===== src/rtl/id_redirect.sv =====
// rtl/id_redirect.sv - IF/ID pipeline register with jump/branch resolution and wrong-path squash
module id_redirect #(
    parameter int CNT_W = 16
) (
    input  logic             clk,
    input  logic             CLR_n,
    input  logic [31:0]      IR_in,
    input  logic [31:0]      PC_in,
    input  logic             stall,
    input  logic [31:0]      rs_data,
    input  logic [31:0]      rt_data,
    output logic [31:0]      IR_id,
    output logic [31:0]      PC_id,
    output logic             valid_id,
    output logic [31:0]      link_addr,
    output logic [31:0]      Jaddr,
    output logic [31:0]      PC_branch,
    output logic             JAL,
    output logic             J,
    output logic             JR,
    output logic             Branch,
    output logic             PC_EN,
    output logic [CNT_W-1:0] redirect_cnt,
    output logic [CNT_W-1:0] stall_cnt
);

    typedef enum logic {BUBBLE = 1'b0, RUN = 1'b1} state_t;

    state_t      state, state_nxt;
    logic [31:0] ir_nxt, pc_nxt;
    logic [5:0]  op, funct;
    logic        is_j, is_jal, is_jr, is_beq, is_bne;
    logic        g, rs_eq, redirect;
    logic [31:0] j_target;

    localparam logic [CNT_W-1:0] CNT_MAX = {CNT_W{1'b1}};
    localparam logic [CNT_W-1:0] CNT_ONE = {{(CNT_W-1){1'b0}}, 1'b1};

    assign op     = IR_id[31:26];
    assign funct  = IR_id[5:0];
    assign is_j   = (op == 6'h02);
    assign is_jal = (op == 6'h03);
    assign is_jr  = (op == 6'h00) && (funct == 6'h08);
    assign is_beq = (op == 6'h04);
    assign is_bne = (op == 6'h05);

    assign valid_id = (state == RUN);
    // Operands may be stale while the hazard unit holds us, so no redirect then.
    assign g        = valid_id && !stall;
    assign rs_eq    = (rs_data == rt_data);

    assign link_addr = PC_id + 32'd1;
    assign j_target  = {link_addr[31:26], IR_id[25:0]};
    assign Jaddr     = is_jr ? rs_data : j_target;
    assign PC_branch = PC_id + 32'd1 + {{16{IR_id[15]}}, IR_id[15:0]};

    assign J        = g && (is_j || is_jal);
    assign JR       = g && is_jr;
    assign JAL      = J || JR;
    assign Branch   = g && ((is_beq && rs_eq) || (is_bne && !rs_eq));
    assign redirect = JAL || Branch;
    assign PC_EN    = !stall;

    always_comb begin
        state_nxt = state;
        ir_nxt    = IR_id;
        pc_nxt    = PC_id;
        if (!stall) begin
            pc_nxt = PC_in;
            if (redirect) begin
                ir_nxt    = 32'd0;
                state_nxt = BUBBLE;
            end else begin
                ir_nxt    = IR_in;
                state_nxt = RUN;
            end
        end
    end

    always_ff @(posedge clk or negedge CLR_n) begin
        if (!CLR_n) begin
            state        <= BUBBLE;
            IR_id        <= 32'd0;
            PC_id        <= 32'd0;
            redirect_cnt <= '0;
            stall_cnt    <= '0;
        end else begin
            state <= state_nxt;
            IR_id <= ir_nxt;
            PC_id <= pc_nxt;
            if (stall && stall_cnt != CNT_MAX)
                stall_cnt <= stall_cnt + CNT_ONE;
            if (redirect && redirect_cnt != CNT_MAX)
                redirect_cnt <= redirect_cnt + CNT_ONE;
        end
    end

endmodule


===== config.mk =====
export PLATFORM = asap7
export DESIGN_NAME = id_redirect
export DESIGN_NICKNAME = d
export VERILOG_FILES = /design/src/rtl/id_redirect.sv
export SDC_FILE = /design/constraint.sdc
export NUM_CORES = 1
export LEC_CHECK = 0
export CORE_ASPECT_RATIO = 0.8
export CORE_MARGIN = 1.5
export CORE_UTILIZATION = 38
export CORNER = TC
export CTS_BUF_LIST = BUFx16f_ASAP7_75t_R
export DETAILED_ROUTE_END_ITERATION = 16
export DONT_BUFFER_PORTS = 1
export PLACE_DENSITY = 0.64
export SETUP_SLACK_MARGIN = 40.0
export SYNTH_ARGS = -nofsm -noshare
export SYNTH_HDL_FRONTEND = slang
export SYNTH_SLANG_ARGS = --single-unit

===== constraint.sdc =====
# times in ps, capacitances in fF
create_clock -name clk -period 680 [get_ports clk]
set_input_delay 204 -clock clk [delete_from_list [all_inputs] [get_ports clk]]
set_output_delay 204 -clock clk [all_outputs]
set_load 10 [all_outputs]

===== asap7_excerpts/config.mk =====
# Some lines of asap7/config.mk
# A value set with ?= is a default, which the design's own settings replace.
export DONT_USE_CELLS          = *x1p*_ASAP7* *xp*_ASAP7*
export DONT_USE_CELLS          += SDF* ICG*
export MIN_ROUTING_LAYER       ?= M2
export MIN_CLK_ROUTING_LAYER   ?= M4
export MAX_ROUTING_LAYER       ?= M7

===== asap7_excerpts/tech.lef =====
# Some lines of asap7/lef/asap7_tech_1x_201209.lef
LAYER M2
  TYPE ROUTING ;
  DIRECTION HORIZONTAL ;
  WIDTH 0.018 ;
  PITCH 0.045 0.036 ;
END M2
LAYER M3
  TYPE ROUTING ;
  DIRECTION VERTICAL ;
  PITCH 0.036 ;
  WIDTH 0.018 ;
END M3
LAYER M4
  TYPE ROUTING ;
  DIRECTION HORIZONTAL ;
  PITCH 0.048 ;
  WIDTH 0.024 ;
END M4
LAYER M5
  TYPE ROUTING ;
  DIRECTION VERTICAL ;
  PITCH 0.048 ;
  WIDTH 0.024 ;
END M5
LAYER M6
  TYPE ROUTING ;
  DIRECTION HORIZONTAL ;
  PITCH 0.064 ;
  WIDTH 0.032 ;
END M6
LAYER M7
  TYPE ROUTING ;
  DIRECTION VERTICAL ;
  PITCH 0.064 ;
  WIDTH 0.032 ;
  TYPE ROUTING ;
  DIRECTION VERTICAL ;
END M7
# Some lines of asap7/lef/asap7sc7p5t_28_R_1x_220121a.lef
SITE asap7sc7p5t
  CLASS CORE ;
  SIZE 0.054 BY 0.270 ;
END asap7sc7p5t

===== asap7_excerpts/setRC.tcl =====
# Some lines of asap7/setRC.tcl
# Resistance in kohm and capacitance in fF, per um of wire. Final timing uses extracted values instead.
set_layer_rc -layer M2 -resistance 4.62311E-02 -capacitance 1.84542E-01
set_layer_rc -layer M3 -resistance 3.63251E-02 -capacitance 1.53955E-01
set_layer_rc -layer M4 -resistance 2.03083E-02 -capacitance 1.89434E-01
set_layer_rc -layer M5 -resistance 1.93005E-02 -capacitance 1.71593E-01
set_layer_rc -layer M6 -resistance 1.18619E-02 -capacitance 1.76146E-01
set_layer_rc -layer M7 -resistance 1.25311E-02 -capacitance 1.47030E-01
set_wire_rc -signal -resistance 3.23151E-02 -capacitance 1.73323E-01
set_wire_rc -clock -resistance 5.13971E-02 -capacitance 1.44549E-01

===== asap7_excerpts/cells.lib =====
/* Excerpt of the cell library that the flow read, with its values unchanged. It holds, for a
   selection of cell families, the type with the most total area after synthesis (run 1). It also
   covers part of the worst setup path after synthesis (run 1). Delay tables are given for some arcs
   of that path, cut to the rows and columns near its slews and loads. Of an arc's conditions, only
   those that set its delay on the path are kept. All files have the units and conditions of the
   first. Other cells, attributes and tables are omitted. */
/* asap7/lib/NLDM/asap7sc7p5t_AO_RVT_TT_nldm_211120.lib.gz */
library (asap7sc7p5t_AO_RVT_TT_nldm_211120) {
  delay_model : table_lookup;
  capacitive_load_unit (1,ff);
  leakage_power_unit : "1pW";
  time_unit : "1ps";
  voltage_unit : "1V";
  nom_temperature : 25;
  nom_voltage : 0.7;
  operating_conditions (PVT_0P7V_25C) {
    process : 1;
    temperature : 25;
    voltage : 0.7;
  }
  lu_table_template (delay_template_7x7_x1) {
    variable_1 : input_net_transition;
    variable_2 : total_output_net_capacitance;
  }
  cell (AO21x1_ASAP7_75t_R) {
    area : 0.08748;
    leakage_power () {
      value : 121.333;
    }
    pin (Y) {
      direction : output;
      function : "(A1 * A2) + (B)";
    }
    pin (A1) {
      direction : input;
      capacitance : 0.556025;
      rise_capacitance : 0.556025;
      fall_capacitance : 0.547479;
    }
    pin (A2) {
      direction : input;
      capacitance : 0.57002;
      rise_capacitance : 0.57002;
      fall_capacitance : 0.56961;
    }
    pin (B) {
      direction : input;
      capacitance : 0.570737;
      rise_capacitance : 0.56451;
      fall_capacitance : 0.570737;
    }
  }
  cell (AO32x1_ASAP7_75t_R) {
    area : 0.11664;
    pin (Y) {
      direction : output;
      function : "(A1 * A2 * A3) + (B1 * B2)";
      timing () {
        related_pin : "B1";
        timing_sense : positive_unate;
        timing_type : combinational;
        when : "(A1 * A2 * !A3 * B2)";
        cell_fall (delay_template_7x7_x1) {
          index_1 ("10, 20, 40");
          index_2 ("0.72, 1.44");
          values ( \
            "29.5465, 33.0748", \
            "32.463, 35.9005", \
            "38.9899, 42.4135" \
          );
        }
      }
    }
    pin (A1) {
      direction : input;
      capacitance : 0.502399;
      rise_capacitance : 0.498511;
      fall_capacitance : 0.502399;
    }
    pin (A2) {
      direction : input;
      capacitance : 0.416872;
      rise_capacitance : 0.416872;
      fall_capacitance : 0.413182;
    }
    pin (A3) {
      direction : input;
      capacitance : 0.465327;
      rise_capacitance : 0.465327;
      fall_capacitance : 0.461051;
    }
    pin (B1) {
      direction : input;
      capacitance : 0.443051;
      rise_capacitance : 0.443051;
      fall_capacitance : 0.443037;
    }
    pin (B2) {
      direction : input;
      capacitance : 0.401133;
      rise_capacitance : 0.401133;
      fall_capacitance : 0.395474;
    }
  }
}
/* asap7/lib/NLDM/asap7sc7p5t_INVBUF_RVT_TT_nldm_220122.lib.gz */
library (asap7sc7p5t_INVBUF_RVT_TT_nldm_211120) {
  lu_table_template (delay_template_7x7_x1) {
    variable_1 : input_net_transition;
    variable_2 : total_output_net_capacitance;
  }
  cell (INVx1_ASAP7_75t_R) {
    area : 0.04374;
    leakage_power () {
      value : 51.1588;
    }
    pin (Y) {
      direction : output;
      function : "!A";
      timing () {
        related_pin : "A";
        timing_sense : negative_unate;
        timing_type : combinational;
        cell_rise (delay_template_7x7_x1) {
          index_1 ("10, 20");
          index_2 ("5.76, 11.52, 23.04, 46.08");
          values ( \
            "28.738, 51.4415, 96.774, 187.526", \
            "32.4575, 55.0418, 100.506, 191.151" \
          );
        }
      }
    }
    pin (A) {
      direction : input;
      capacitance : 0.619928;
      rise_capacitance : 0.619928;
      fall_capacitance : 0.619647;
    }
  }
}
/* asap7/lib/NLDM/asap7sc7p5t_OA_RVT_TT_nldm_211120.lib.gz */
library (asap7sc7p5t_OA_RVT_TT_nldm_211120) {
  lu_table_template (delay_template_7x7_x1) {
    variable_1 : input_net_transition;
    variable_2 : total_output_net_capacitance;
  }
  cell (OA21x2_ASAP7_75t_R) {
    area : 0.10206;
    pin (Y) {
      direction : output;
      function : "(A1 * B) + (A2 * B)";
      timing () {
        related_pin : "A1";
        timing_sense : positive_unate;
        timing_type : combinational;
        cell_fall (delay_template_7x7_x1) {
          index_1 ("10, 20, 40");
          index_2 ("1.44, 2.88, 5.76");
          values ( \
            "25.1168, 28.5936, 34.3381", \
            "27.6404, 31.1131, 36.8611", \
            "32.2388, 35.7356, 41.5246" \
          );
        }
      }
    }
    pin (A1) {
      direction : input;
      capacitance : 0.554684;
      rise_capacitance : 0.547145;
      fall_capacitance : 0.554684;
    }
    pin (A2) {
      direction : input;
      capacitance : 0.584891;
      rise_capacitance : 0.583924;
      fall_capacitance : 0.584891;
    }
    pin (B) {
      direction : input;
      capacitance : 0.572654;
      rise_capacitance : 0.572654;
      fall_capacitance : 0.565111;
    }
  }
}
/* asap7/lib/NLDM/asap7sc7p5t_SEQ_RVT_TT_nldm_220123.lib */
library (asap7sc7p5t_SEQ_RVT_TT_nldm_220123) {
  lu_table_template (delay_template_7x7) {
    variable_1 : input_net_transition;
    variable_2 : total_output_net_capacitance;
  }
  cell (DFFASRHQNx1_ASAP7_75t_R) {
    area : 0.37908;
    leakage_power () {
      value : 288.555;
    }
    pin (QN) {
      direction : output;
      function : "IQN";
      timing () {
        related_pin : "CLK";
        timing_sense : non_unate;
        timing_type : rising_edge;
        cell_fall (delay_template_7x7) {
          index_1 ("5, 10, 20");
          index_2 ("2.88, 5.76, 11.52");
          values ( \
            "67.2161, 80.6453, 102.26", \
            "68.9454, 82.3745, 103.994", \
            "72.3062, 85.7377, 107.359" \
          );
        }
      }
    }
    pin (CLK) {
      direction : input;
      capacitance : 0.462899;
      rise_capacitance : 0.462899;
      fall_capacitance : 0.461096;
    }
    pin (D) {
      direction : input;
      capacitance : 0.561679;
      rise_capacitance : 0.561679;
      fall_capacitance : 0.558755;
    }
    pin (RESETN) {
      direction : input;
      capacitance : 0.73979;
      rise_capacitance : 0.73979;
      fall_capacitance : 0.737324;
    }
    pin (SETN) {
      direction : input;
      capacitance : 1.07945;
      rise_capacitance : 1.07724;
      fall_capacitance : 1.07945;
    }
    ff (IQN,IQNN) {
      clear : "!SETN";
      clocked_on : "CLK";
      next_state : "!D";
      preset : "!RESETN";
    }
  }
}
/* asap7/lib/NLDM/asap7sc7p5t_SIMPLE_RVT_TT_nldm_211120.lib.gz */
library (asap7sc7p5t_SIMPLE_RVT_TT_nldm_211120) {
  lu_table_template (delay_template_7x7_x1) {
    variable_1 : input_net_transition;
    variable_2 : total_output_net_capacitance;
  }
  cell (AND2x2_ASAP7_75t_R) {
    area : 0.08748;
    leakage_power () {
      value : 149.786;
    }
    pin (Y) {
      direction : output;
      function : "(A * B)";
    }
    pin (A) {
      direction : input;
      capacitance : 0.483326;
      rise_capacitance : 0.483326;
      fall_capacitance : 0.470103;
    }
    pin (B) {
      direction : input;
      capacitance : 0.526322;
      rise_capacitance : 0.526025;
      fall_capacitance : 0.526322;
    }
  }
  cell (FAx1_ASAP7_75t_R) {
    area : 0.20412;
    pin (CON) {
      direction : output;
      function : "(!A * !B) + (!A * !CI) + (!B * !CI)";
      timing () {
        related_pin : "B";
        timing_sense : negative_unate;
        timing_type : combinational;
        when : "(A * !CI)";
        cell_fall (delay_template_7x7_x1) {
          index_1 ("40, 80, 160");
          index_2 ("2.88, 5.76, 11.52");
          values ( \
            "39.6323, 56.3047, 89.08", \
            "51.7009, 69.926, 102.826", \
            "67.971, 91.7426, 129.305" \
          );
        }
      }
    }
    pin (SN) {
      direction : output;
      function : "(A * B * !CI) + (A * !B * CI) + (!A * B * CI) + (!A * !B * !CI)";
    }
    pin (A) {
      direction : input;
      capacitance : 1.82696;
      rise_capacitance : 1.82329;
      fall_capacitance : 1.82696;
    }
    pin (B) {
      direction : input;
      capacitance : 1.99671;
      rise_capacitance : 1.99586;
      fall_capacitance : 1.99671;
    }
    pin (CI) {
      direction : input;
      capacitance : 1.49446;
      rise_capacitance : 1.4923;
      fall_capacitance : 1.49446;
    }
  }
  cell (OR4x1_ASAP7_75t_R) {
    area : 0.10206;
    pin (Y) {
      direction : output;
      function : "(A) + (B) + (C) + (D)";
      timing () {
        related_pin : "D";
        timing_sense : positive_unate;
        timing_type : combinational;
        cell_fall (delay_template_7x7_x1) {
          index_1 ("80, 160");
          index_2 ("0.72, 1.44");
          values ( \
            "47.8582, 52.0525", \
            "54.7942, 59.236" \
          );
        }
      }
    }
    pin (A) {
      direction : input;
      capacitance : 0.596175;
      rise_capacitance : 0.596175;
      fall_capacitance : 0.592498;
    }
    pin (B) {
      direction : input;
      capacitance : 0.551855;
      rise_capacitance : 0.541074;
      fall_capacitance : 0.551855;
    }
    pin (C) {
      direction : input;
      capacitance : 0.547777;
      rise_capacitance : 0.537029;
      fall_capacitance : 0.547777;
    }
    pin (D) {
      direction : input;
      capacitance : 0.567232;
      rise_capacitance : 0.554792;
      fall_capacitance : 0.567232;
    }
  }
  cell (XNOR2x2_ASAP7_75t_R) {
    area : 0.16038;
    leakage_power () {
      value : 236.537;
    }
    pin (Y) {
      direction : output;
      function : "(A * B) + (!A * !B)";
    }
    pin (A) {
      direction : input;
      capacitance : 0.972655;
      rise_capacitance : 0.968393;
      fall_capacitance : 0.972655;
    }
    pin (B) {
      direction : input;
      capacitance : 0.940348;
      rise_capacitance : 0.940348;
      fall_capacitance : 0.83577;
    }
  }
}

# Use of the excerpt's cells after synthesis (run 1)
# cell_type n total_area_um2
set synth_cell_usage {}
lappend synth_cell_usage {DFFASRHQNx1 97 36.771}
lappend synth_cell_usage {XNOR2x2 115 18.444}
lappend synth_cell_usage {AO21x1 87 7.611}
lappend synth_cell_usage {INVx1 120 5.249}
lappend synth_cell_usage {AND2x2 57 4.986}
lappend synth_cell_usage {OA21x2 39 3.980}
lappend synth_cell_usage {OR4x1 32 3.266}
lappend synth_cell_usage {FAx1 2 0.408}
lappend synth_cell_usage {AO32x1 2 0.233}
lappend synth_cell_usage {{other types (36)} 384 40.678}
lappend synth_cell_usage {total 935 121.626}

# Cell delays on the worst setup path before layout (run 1)
# No wires, ideal clock.
dict set report synth_launch {
  path_kind {reg-to-output}
  launch_clk_at_ps 0.0
}
# cell_type arc edge_in_out in_slew_ps load_fF arc_delay_ps t_out_ps
set synth_path_arcs {}
lappend synth_path_arcs {DFFASRHQNx1 {CLK -> QN} {rise -> fall} 0.0 11.05 98.8 98.8}
lappend synth_path_arcs {BUFx2 {A -> Y} {fall -> fall} 89.0 7.65 52.8 151.6}
lappend synth_path_arcs {OA21x2 {A1 -> Y} {fall -> fall} 32.0 0.52 28.2 179.7}
lappend synth_path_arcs {OR2x2 {B -> Y} {fall -> fall} 8.7 1.58 24.1 203.8}
lappend synth_path_arcs {INVx1 {A -> Y} {fall -> rise} 11.8 12.00 54.0 257.8}
lappend synth_path_arcs {FAx1 {B -> CON} {rise -> fall} 106.6 4.17 66.1 323.9}
lappend synth_path_arcs {OR4x1 {D -> Y} {fall -> fall} 80.4 0.44 46.3 370.2}
lappend synth_path_arcs {AO32x1 {B1 -> Y} {fall -> fall} 13.0 0.41 28.9 399.1}
lappend synth_path_arcs {AO22x1 {A2 -> Y} {fall -> fall} 9.9 1.63 29.9 429.0}
lappend synth_path_arcs {OR4x1 {B -> Y} {fall -> fall} 17.7 0.55 36.1 465.1}
lappend synth_path_arcs {AO21x1 {A1 -> Y} {fall -> fall} 12.8 2.41 28.7 493.8}
lappend synth_path_arcs {OA21x2 {A1 -> Y} {fall -> fall} 20.7 1.52 28.0 521.7}
lappend synth_path_arcs {OA21x2 {A1 -> Y} {fall -> fall} 11.7 1.52 25.7 547.5}
lappend synth_path_arcs {AO21x1 {A1 -> Y} {fall -> fall} 11.6 1.58 25.2 572.7}
lappend synth_path_arcs {OA21x2 {A2 -> Y} {fall -> fall} 15.4 0.97 25.7 598.4}
lappend synth_path_arcs {XNOR2x2 {A -> Y} {fall -> rise} 9.8 10.00 48.1 646.5}
dict set report synth_capture {
  arrival_time_ps 646.5
  required_time_ps 476.0
  setup_slack_ps -170.5
}

==> reports/results.tsv, run 1 <==
metric	value	unit
run status	finished, violations left	
failing checks	setup timing	
Initial Util	38.9	%
die width	23.0	um
worst setup margin	-89.5	ps
number of diodes	0	
final hold vios	0	
most numerous cell in the Yosys netlist	INVx1	
register area	36.8	um2
Tot GR Track Use	10.2	%
Routed Antenna Nets	0	
M3 Routed Length	1.59	mm
worst min path class	flop to flop	
placed cell areas	145	um2
Async SR Flop Fraction	100	%
Vias/cell	7.54	
number of port buffers	0	
max-slew violation count	0	
Achievable Freq	1300	MHz
hold buffers post-CTS	0	
Yosys reg bits	97	
Die H	19.0	um
Top Ports	329	
die footprint	437	um2
max-capacitance violation count	0	
area of the multi-input gates	76.7	um2
Hold Slack	59.2	ps
Post-Syn Area	122	um2
Final Instance Area	156	um2
flop-to-flop setup slack	204	ps
clock-pin slew on the worst setup and hold paths	18	ps
Post-route DRC	0	
Tmin final	770	ps
share of the synthesized area in the top cell type	30.2	%
Detailed Routing Iterations Pass 1	4	
Post-Syn Instances	935	
Synth area leader	DFFASRHQNx1	
Routed WL per cell	2.86	um
crit path capture	PC_branch[25]	
vias in the first global route	9038	
CP Launch Type	flop	
post-synth cell types	45	
post-synthesis sequential area ratio	30.2	%
GP Congestion	0.618	
largest net degree at the start of global routing	98	
Commonest cells post-synth	INVx1 (120), XNOR2x2 (115), DFFASRHQNx1 (97), AO21x1 (87), AND2x2 (57)	
setup violators final	26	
placed wire-length estimate	3.19	mm
first-pass GRT wire length	5.54	mm
VDD IR max	2.14	mV
clk sinks	97	
area grow syn2layout	28.0	%
M2 Wirelength	1.39	mm
core region area	313	um2
Data arrival, critical path	566	ps
crit-path max FO	6	
Yosys warning total	1	
critical path class	flop to output pin	
grt ovf	0	
nets@finish	1360	
Worst-Skew Late Latency	52	ps
CTS Buf Count	9	
pre-CTS WS	-49.6	ps
maximum buffer depth of the clock tree	2	
DR vias	10200	
number of placement rows	58	
Iter 0 DRT Violations	284	
TritonCTS clock tree	done	
Clock Skews	6.72	ps
clk root buf	BUFx16f	
synth top area cells	DFFASRHQNx1 (30%), XNOR2x2 (15%), AO21x1 (6.3%)	
Worst R2R End	redirect_cnt[10]	
crit share post-route	113	%
Avg Cell Area, Syn	0.130	um2
CTS HTree Levels	3	
Synth Flop Type	DFFASRHQNx1	
Worst Setup SP	PC_id[0]	
reg2reg start	IR_id[3]	
Slew HR	41.1	%
Setup crit end kind	output pin	
Fillers	1583	
leakage power	126	nW
power density over cell area	5350	mW/mm2
routed length on M4	610	um
setup TNS	-1581	ps
unrepaired setup endpoints after global routing	yes	
Worst Tran Pin Value	189	ps
Worst EP required	476	ps
Register-to-Register Path Depth	9	
DRT Wirelength	3.86	mm
share of layout cells above drive strength 1	44.6	%
total power	833	uW
==> flip-flops by register name, summed over array words and instances (netlist names) <==
signal	cells
valid_id	1
stall_cnt	16
PC_id	32
redirect_cnt	16
IR_id	32
==> layout by cell type, fill, tap and decap left out, drive strengths merged, types with 32 or more instances in the layout <==
| cell | n |
|---|---|
| INV | 133 |
| AND2 | 57 |
| DFFASRHQN | 97 |
| TIEHI | 97 |
| AO22 | 36 |
| OR4 | 32 |
| OR3 | 44 |
| XNOR2 | 119 |
| BUF | 243 |
| OA21 | 39 |
| AO21 | 87 |
| AND3 | 47 |
==> layout make-up <==
cell class	instances	share of cell area, %
multi-input combinational	660	49.3
sequential	97	23.6
timing repair buffer	234	15.7
inverter	128	3.84
tie	97	2.73
tap	116	2.17
clock buffer	9	1.85
clock inverter	7	0.862
==> kinds of logic after synthesis <==
kind of cell / synth area share (%)
buf+inv: 7.88
other cells: 0.0360
xor+xnor: 17.1
compound gates: 21.0
flops: 30.2
fa+ha+maj: 0.659
simple gates: 23.1
==> what timing repair did <==
| action | in CTS | in global routing |
|---|---|---|
| setup endpoints to repair | 39 | 41 |
| resized for setup | 43 | 15 |
| endpoints found under the hold margin | 0 | 0 |
| pin swaps | 63 | 35 |
| setup buffers | 25 | 10 |
| gates cloned | 0 | 0 |
==> per-stage QoR <==
step | cells | util, %
after global routing | 1348 | 49.8
after floorplan | 1031 | -
after CTS | 1338 | 49.2
after detailed placement | 1297 | 46.4
final | 1348 | 49.8
after global placement | 1297 | 46.4
==> per-layer routing <==
metal | track usage, % | share of wire [%]
M3 | 17.9 | 41
M7 | 0 | 0
M6 | 0 | 0
M4 | 5.83 | 16
M5 | 4.01 | 6.7
M2 | 23.0 | 36
==> critical path, cell delays in order (launching register included) <==
cell and delay (ps):
DFFASRHQNx1 66, BUFx6f 27, OA21x2 24, OR2x2 26, INVx2 12, FAx1 17
BUFx3 30, OR3x1 30, AND4x1 24, OR4x1 39, OA211x2 32, AO21x2 30
OA21x2 26, OA21x2 29, AO21x1 28, OA21x2 26, XNOR2x2 47
==> how the worst min path moves through the flow <==
stage	from	endpoint	slack (ps)	cells past startpoint
floorplan	stall_cnt[15]	stall_cnt[15]	57	1
global placement	stall_cnt[15]	stall_cnt[15]	59	1
detailed placement	stall_cnt[15]	stall_cnt[15]	59	1
CTS	stall_cnt[15]	stall_cnt[15]	59	1
global route	stall_cnt[15]	stall_cnt[15]	60	1
finish	stall_cnt[15]	stall_cnt[15]	59	1
==> power breakdown <==
group	switching (mW)	internal, mW	total, mW	leakage (nW)
clock	0.0837	0.100	0.184	5.91
combinational	0.307	0.166	0.473	103
sequential	0.0195	0.156	0.176	16.6
total	0.410	0.423	0.833	126
(Power assumes the default switching activity.)
==> run 2, diff against run 1 <==
--- a/config.mk
+++ b/config.mk
@@ -15,4 +15,5 @@
 export PLACE_DENSITY = 0.64
 export SETUP_SLACK_MARGIN = 40.0
+export SKIP_CTS_REPAIR_TIMING = 1
 export SYNTH_ARGS = -nofsm -noshare
 export SYNTH_HDL_FRONTEND = slang
==> constraint.sdc (replaced) <==
# times in ps, capacitances in fF
create_clock -name clk -period 680 [get_ports clk]
set_input_delay 204 -clock clk [delete_from_list [all_inputs] [get_ports clk]]
set_output_delay 204 -clock clk [all_outputs]
set_load 0.5 [all_outputs]
==> reports/results.tsv, run 2 (synthesis gave the netlist of run 1 again) <==
metric	value	unit
run status	finished, violations left	
failing checks	setup timing	
worst setup margin	-90.8	ps
Tmin final	771	ps
CTS Buf Count	9	
max-capacitance violation count	0	
placed wire-length estimate	3.19	mm
Final Instance Area	145	um2
die width	23.0	um
area of the multi-input gates	76.6	um2
flop-to-flop setup slack	206	ps
Register-to-Register Path Depth	10	
Data arrival, critical path	567	ps
hold_sp	stall_cnt[15]	
CTS HTree Levels	3	
Slew HR	38.7	%
Detailed Routing Iterations Pass 1	4	
register area	36.8	um2
final hold vios	0	
routed length on M4	565	um
core region area	313	um2
critical path class	flop to output pin	
most frequent cells in the layout	BUFx3 (130), INVx1 (116), XNOR2x2 (115), DFFASRHQNx1 (97), TIEHIx1 (97)	
VDD IR max	1.46	mV
area grow syn2layout	19.2	%
most used cell, CP	OA21x2	
Achievable Freq	1300	MHz
clk root buf	BUFx16f	
clock-pin slew on the worst setup and hold paths	14	ps
largest net degree at the start of global routing	98	
crit share post-route	113	%
Tot GR Track Use	10.1	%
total power	601	uW
GP Congestion	0.603	
CP Launch Type	flop	
number of diodes	0	
Worst EP required	476	ps
grt ovf	0	
leakage power	110	nW
slowest cell on the critical path	DFFASRHQNx1	
DRT Wirelength	3.87	mm
placed cell areas	137	um2
Iter 0 DRT Violations	260	
Vias/cell	7.75	
commonest non-fill, non-tap cell in the layout	BUFx3	
clk sinks	97	
M3 Routed Length	1.60	mm
Worst R2R End	redirect_cnt[10]	
Post-route DRC	0	
Clock Skews	6.51	ps
reg2reg start	IR_id[3]	
max-slew violation count	0	
non-filler instance count after layout	1265	
setup violators final	26	
placed cells	1230	
maximum buffer depth of the clock tree	2	
power density over cell area	4140	mW/mm2
Top Registers	IR_id (32), PC_id (32)	
share of layout cells above drive strength 1	40.2	%
Fillers	1622	
unrepaired setup endpoints after global routing	yes	
number of placement rows	58	
CP cell instances	XNOR2x2 -> FAx1 -> FAx1 -> BUFx3 -> OR4x1 -> AO32x1 -> AO22x2 -> OR4x1 -> AO21x2 -> OA21x2 -> OA21x2 -> AO21x1 -> OA21x2 -> XNOR2x2	
Top Ports	329	
CP peak stage delay	72	ps
M2 Wirelength	1.44	mm
Endpoint, Worst Hold	stall_cnt[15]	
number of port buffers	0	
worst min path class	flop to flop	
Worst Hold Depth	1	
TritonCTS clock tree	done	
first-pass GRT wire length	5.45	mm
Worst Tran Pin Value	196	ps
Routed WL per cell	3.06	um
nets@finish	1277	
die footprint	437	um2
crit-path max FO	7	
Initial Util	38.9	%
vias in the first global route	8421	
Routed Antenna Nets	0	
Setup crit end kind	output pin	
DR vias	9799	
Die H	19.0	um
pre-CTS WS	-38.4	ps
Worst-Skew Late Latency	53	ps
[run 2: cell count changes in the layout (fill, tap and decap cells not counted), moves of 3 or more]
cell,delta
INVx1,+3
BUFx3,-42
BUFx6f,-37
BUFx12f,-3
[run 2: through the flow]
| stage | setup TNS, ps | utilization [%] | hold slack (ps) |
|---|---|---|---|
| after floorplan | -112 | - | 56.5 |
| after global placement | -208 | 43.9 | 58.7 |
| after detailed placement | -294 | 43.9 | 58.7 |
| after CTS | -1712 | 45.1 | 59.4 |
| after global routing | -1855 | 46.4 | 61.6 |
| final | -1382 | 46.4 | 59.3 |
[run 2: final cells by class]
cell class	count	share of cell area, %
multi-input combinational	660	52.8
sequential	97	25.4
timing repair buffer	151	9.95
inverter	128	4.05
tie	97	2.93
tap	116	2.33
clock buffer	9	1.99
clock inverter	7	0.603
[run 2: layer usage]
layer,vias up,global-route usage (%)
M1,3517,-
M2,5330,22.7
M3,758,17.2
M4,192,6.11
M5,2,4.35
M6,0,0
M7,-,0
[run 2: how the worst max path moves through the flow]
stage               depth (start not counted)  startpoint             to
floorplan                                  14    PC_id[0]  PC_branch[25]
global placement                           14    PC_id[0]  PC_branch[25]
detailed placement                         14    PC_id[0]  PC_branch[25]
CTS                                        14    PC_id[0]  PC_branch[25]
global route                               14    PC_id[0]  PC_branch[25]
finish                                     14    PC_id[0]  PC_branch[25]
[run 2: power breakdown]
part / internal [mW] / switching, mW
Combinational: 0.137 / 0.115
Clock: 0.0966 / 0.0763
Sequential: 0.157 / 0.0199
[run 2: critical path, delay by kind of cell, from the launching register on]
family | cells | cell delay, ps
compound gates | 7 | 197
xor+xnor | 2 | 76
flops | 1 | 72
simple gates | 2 | 70
fa+ha+maj | 2 | 67
buf+inv | 1 | 31
==> run 3, diff against run 2 <==
- PLACE_DENSITY: 0.64 -> 0.62
- clock period: 680 -> 900 ps (I/O delays scaled with it)
==> reports/results.tsv, run 3 (synthesis gave the netlist of run 1 again) <==
metric	value	unit
run status	finished clean	
VDD IR max	1.45	mV
Clock Skews	4.83	ps
GP Congestion	0.591	
vias in the first global route	8073	
Setup crit end kind	output pin	
clk sinks	97	
final hold vios	0	
Die H	19.0	um
CP peak stage delay	58	ps
setup TNS	0	ps
nets@finish	1145	
leakage power	89.2	nW
number of diodes	0	
die width	23.0	um
crit share post-route	93.9	%
TritonCTS clock tree	done	
Worst-Skew Late Latency	51	ps
Vias/cell	8.24	
share of layout cells above drive strength 1	30.9	%
DRT Wirelength	3.70	mm
Tmin final	845	ps
Routed Antenna Nets	0	
CP cell instances	BUFx3 -> XNOR2x2 -> FAx1 -> FAx1 -> BUFx3 -> OR4x1 -> AO32x1 -> AO22x2 -> OR4x1 -> AO21x2 -> OA21x2 -> OA21x2 -> AO21x1 -> OA21x2 -> XNOR2x2	
grt ovf	0	
Top Registers	IR_id (32), PC_id (32)	
area of the multi-input gates	75.3	um2
Achievable Freq	1180	MHz
slowest cell on the critical path	DFFASRHQNx1	
clock-pin slew on the worst setup and hold paths	14	ps
Worst Tran Pin Value	223	ps
CTS HTree Levels	3	
most used cell, CP	OA21x2	
first-pass GRT wire length	5.18	mm
Tot GR Track Use	9.66	%
worst min path class	flop to flop	
DR vias	9331	
max-capacitance violation count	0	
Fillers	1587	
largest net degree at the start of global routing	98	
unrepaired setup endpoints after global routing	no	
Worst EP required	630	ps
register area	36.8	um2
core region area	313	um2
critical path class	flop to output pin	
Buf+Inv Stages, Crit Path	2	
Iter 0 DRT Violations	224	
fin util	41.8	%
commonest non-fill, non-tap cell in the layout	INVx1	
area grow syn2layout	7.65	%
number of placement rows	58	
crit-path max FO	7	
die footprint	437	um2
Top Ports	329	
Initial Util	38.9	%
Routed WL per cell	3.27	um
power density over cell area	3260	mW/mm2
setup violators final	0	
CP Launch Type	flop	
max-slew violation count	0	
CP delay by family, top	compound AO/OA/AOI/OAI gates	
Detailed Routing Iterations Pass 1	4	
most frequent cells in the layout	INVx1 (120), XNOR2x2 (115), DFFASRHQNx1 (97), TIEHIx1 (97), AO21x1 (86)	
Data arrival, critical path	575	ps
clk root buf	BUFx16f	
maximum buffer depth of the clock tree	2	
CTS Buf Count	9	
Post-route DRC	0	
number of port buffers	0	
placed wire-length estimate	3.02	mm
Slew HR	30.3	%
[run 3: final timing paths]
| path | startpoint | end | slack [ps] | cells past startpoint |
|---|---|---|---|---|
| worst min-delay path | stall_cnt[15] | stall_cnt[15] | 60 | 1 |
| worst min register to register | stall_cnt[15] | stall_cnt[15] | 60 | 1 |
| worst max-delay path | PC_id[0] | PC_branch[25] | 55 | 15 |
| worst max register to register | IR_id[3] | redirect_cnt[10] | 437 | 10 |
| min in group asynchronous | CLR_n | stall_cnt[0] | 195 | 0 |
| max in group asynchronous | CLR_n | IR_id[14] | 657 | 0 |
[run 3: layer usage]
metal  GRT usage [%]  vias to the layer above  wire length, um
M4              6.58                      190              615
M3              16.5                      815             1490
M6                 0                        0                0
M5              3.87                        2              259
M1                 -                     3253                -
M2              21.1                     5071             1340
M7                 0                        -                0
[run 3: power by group]
part	total (mW)	switching (mW)	internal (mW)
combinational	0.159	0.0762	0.0829
sequential	0.137	0.0182	0.118
clock	0.130	0.0576	0.0729
total	0.426	0.152	0.274
[run 3: final cells by class]
class                   count  share of cell area, %
clock inverters             7                  0.657
clock buffers               9                   2.20
multi-input cells         660                   57.5
flip-flops and latches     97                   28.1
tie cells                  97                   3.24
well taps                 116                   2.58
repair buffers             19                   1.31
inverters                 128                   4.41
[run 3: through the flow]
stage                     std cells  hold slack (ps)  total power [mW]  area (um2)  setup slack, ps
after global routing           1133             60.6             0.443         131             38.4
after CTS                      1120             59.8             0.428         130             8.00
after floorplan                1031             56.5             0.276         126              103
after global placement         1104             58.7             0.296         126             74.6
after detailed placement       1104             59.0             0.297         126             70.3
final                          1133             60.3             0.426         131             55.3
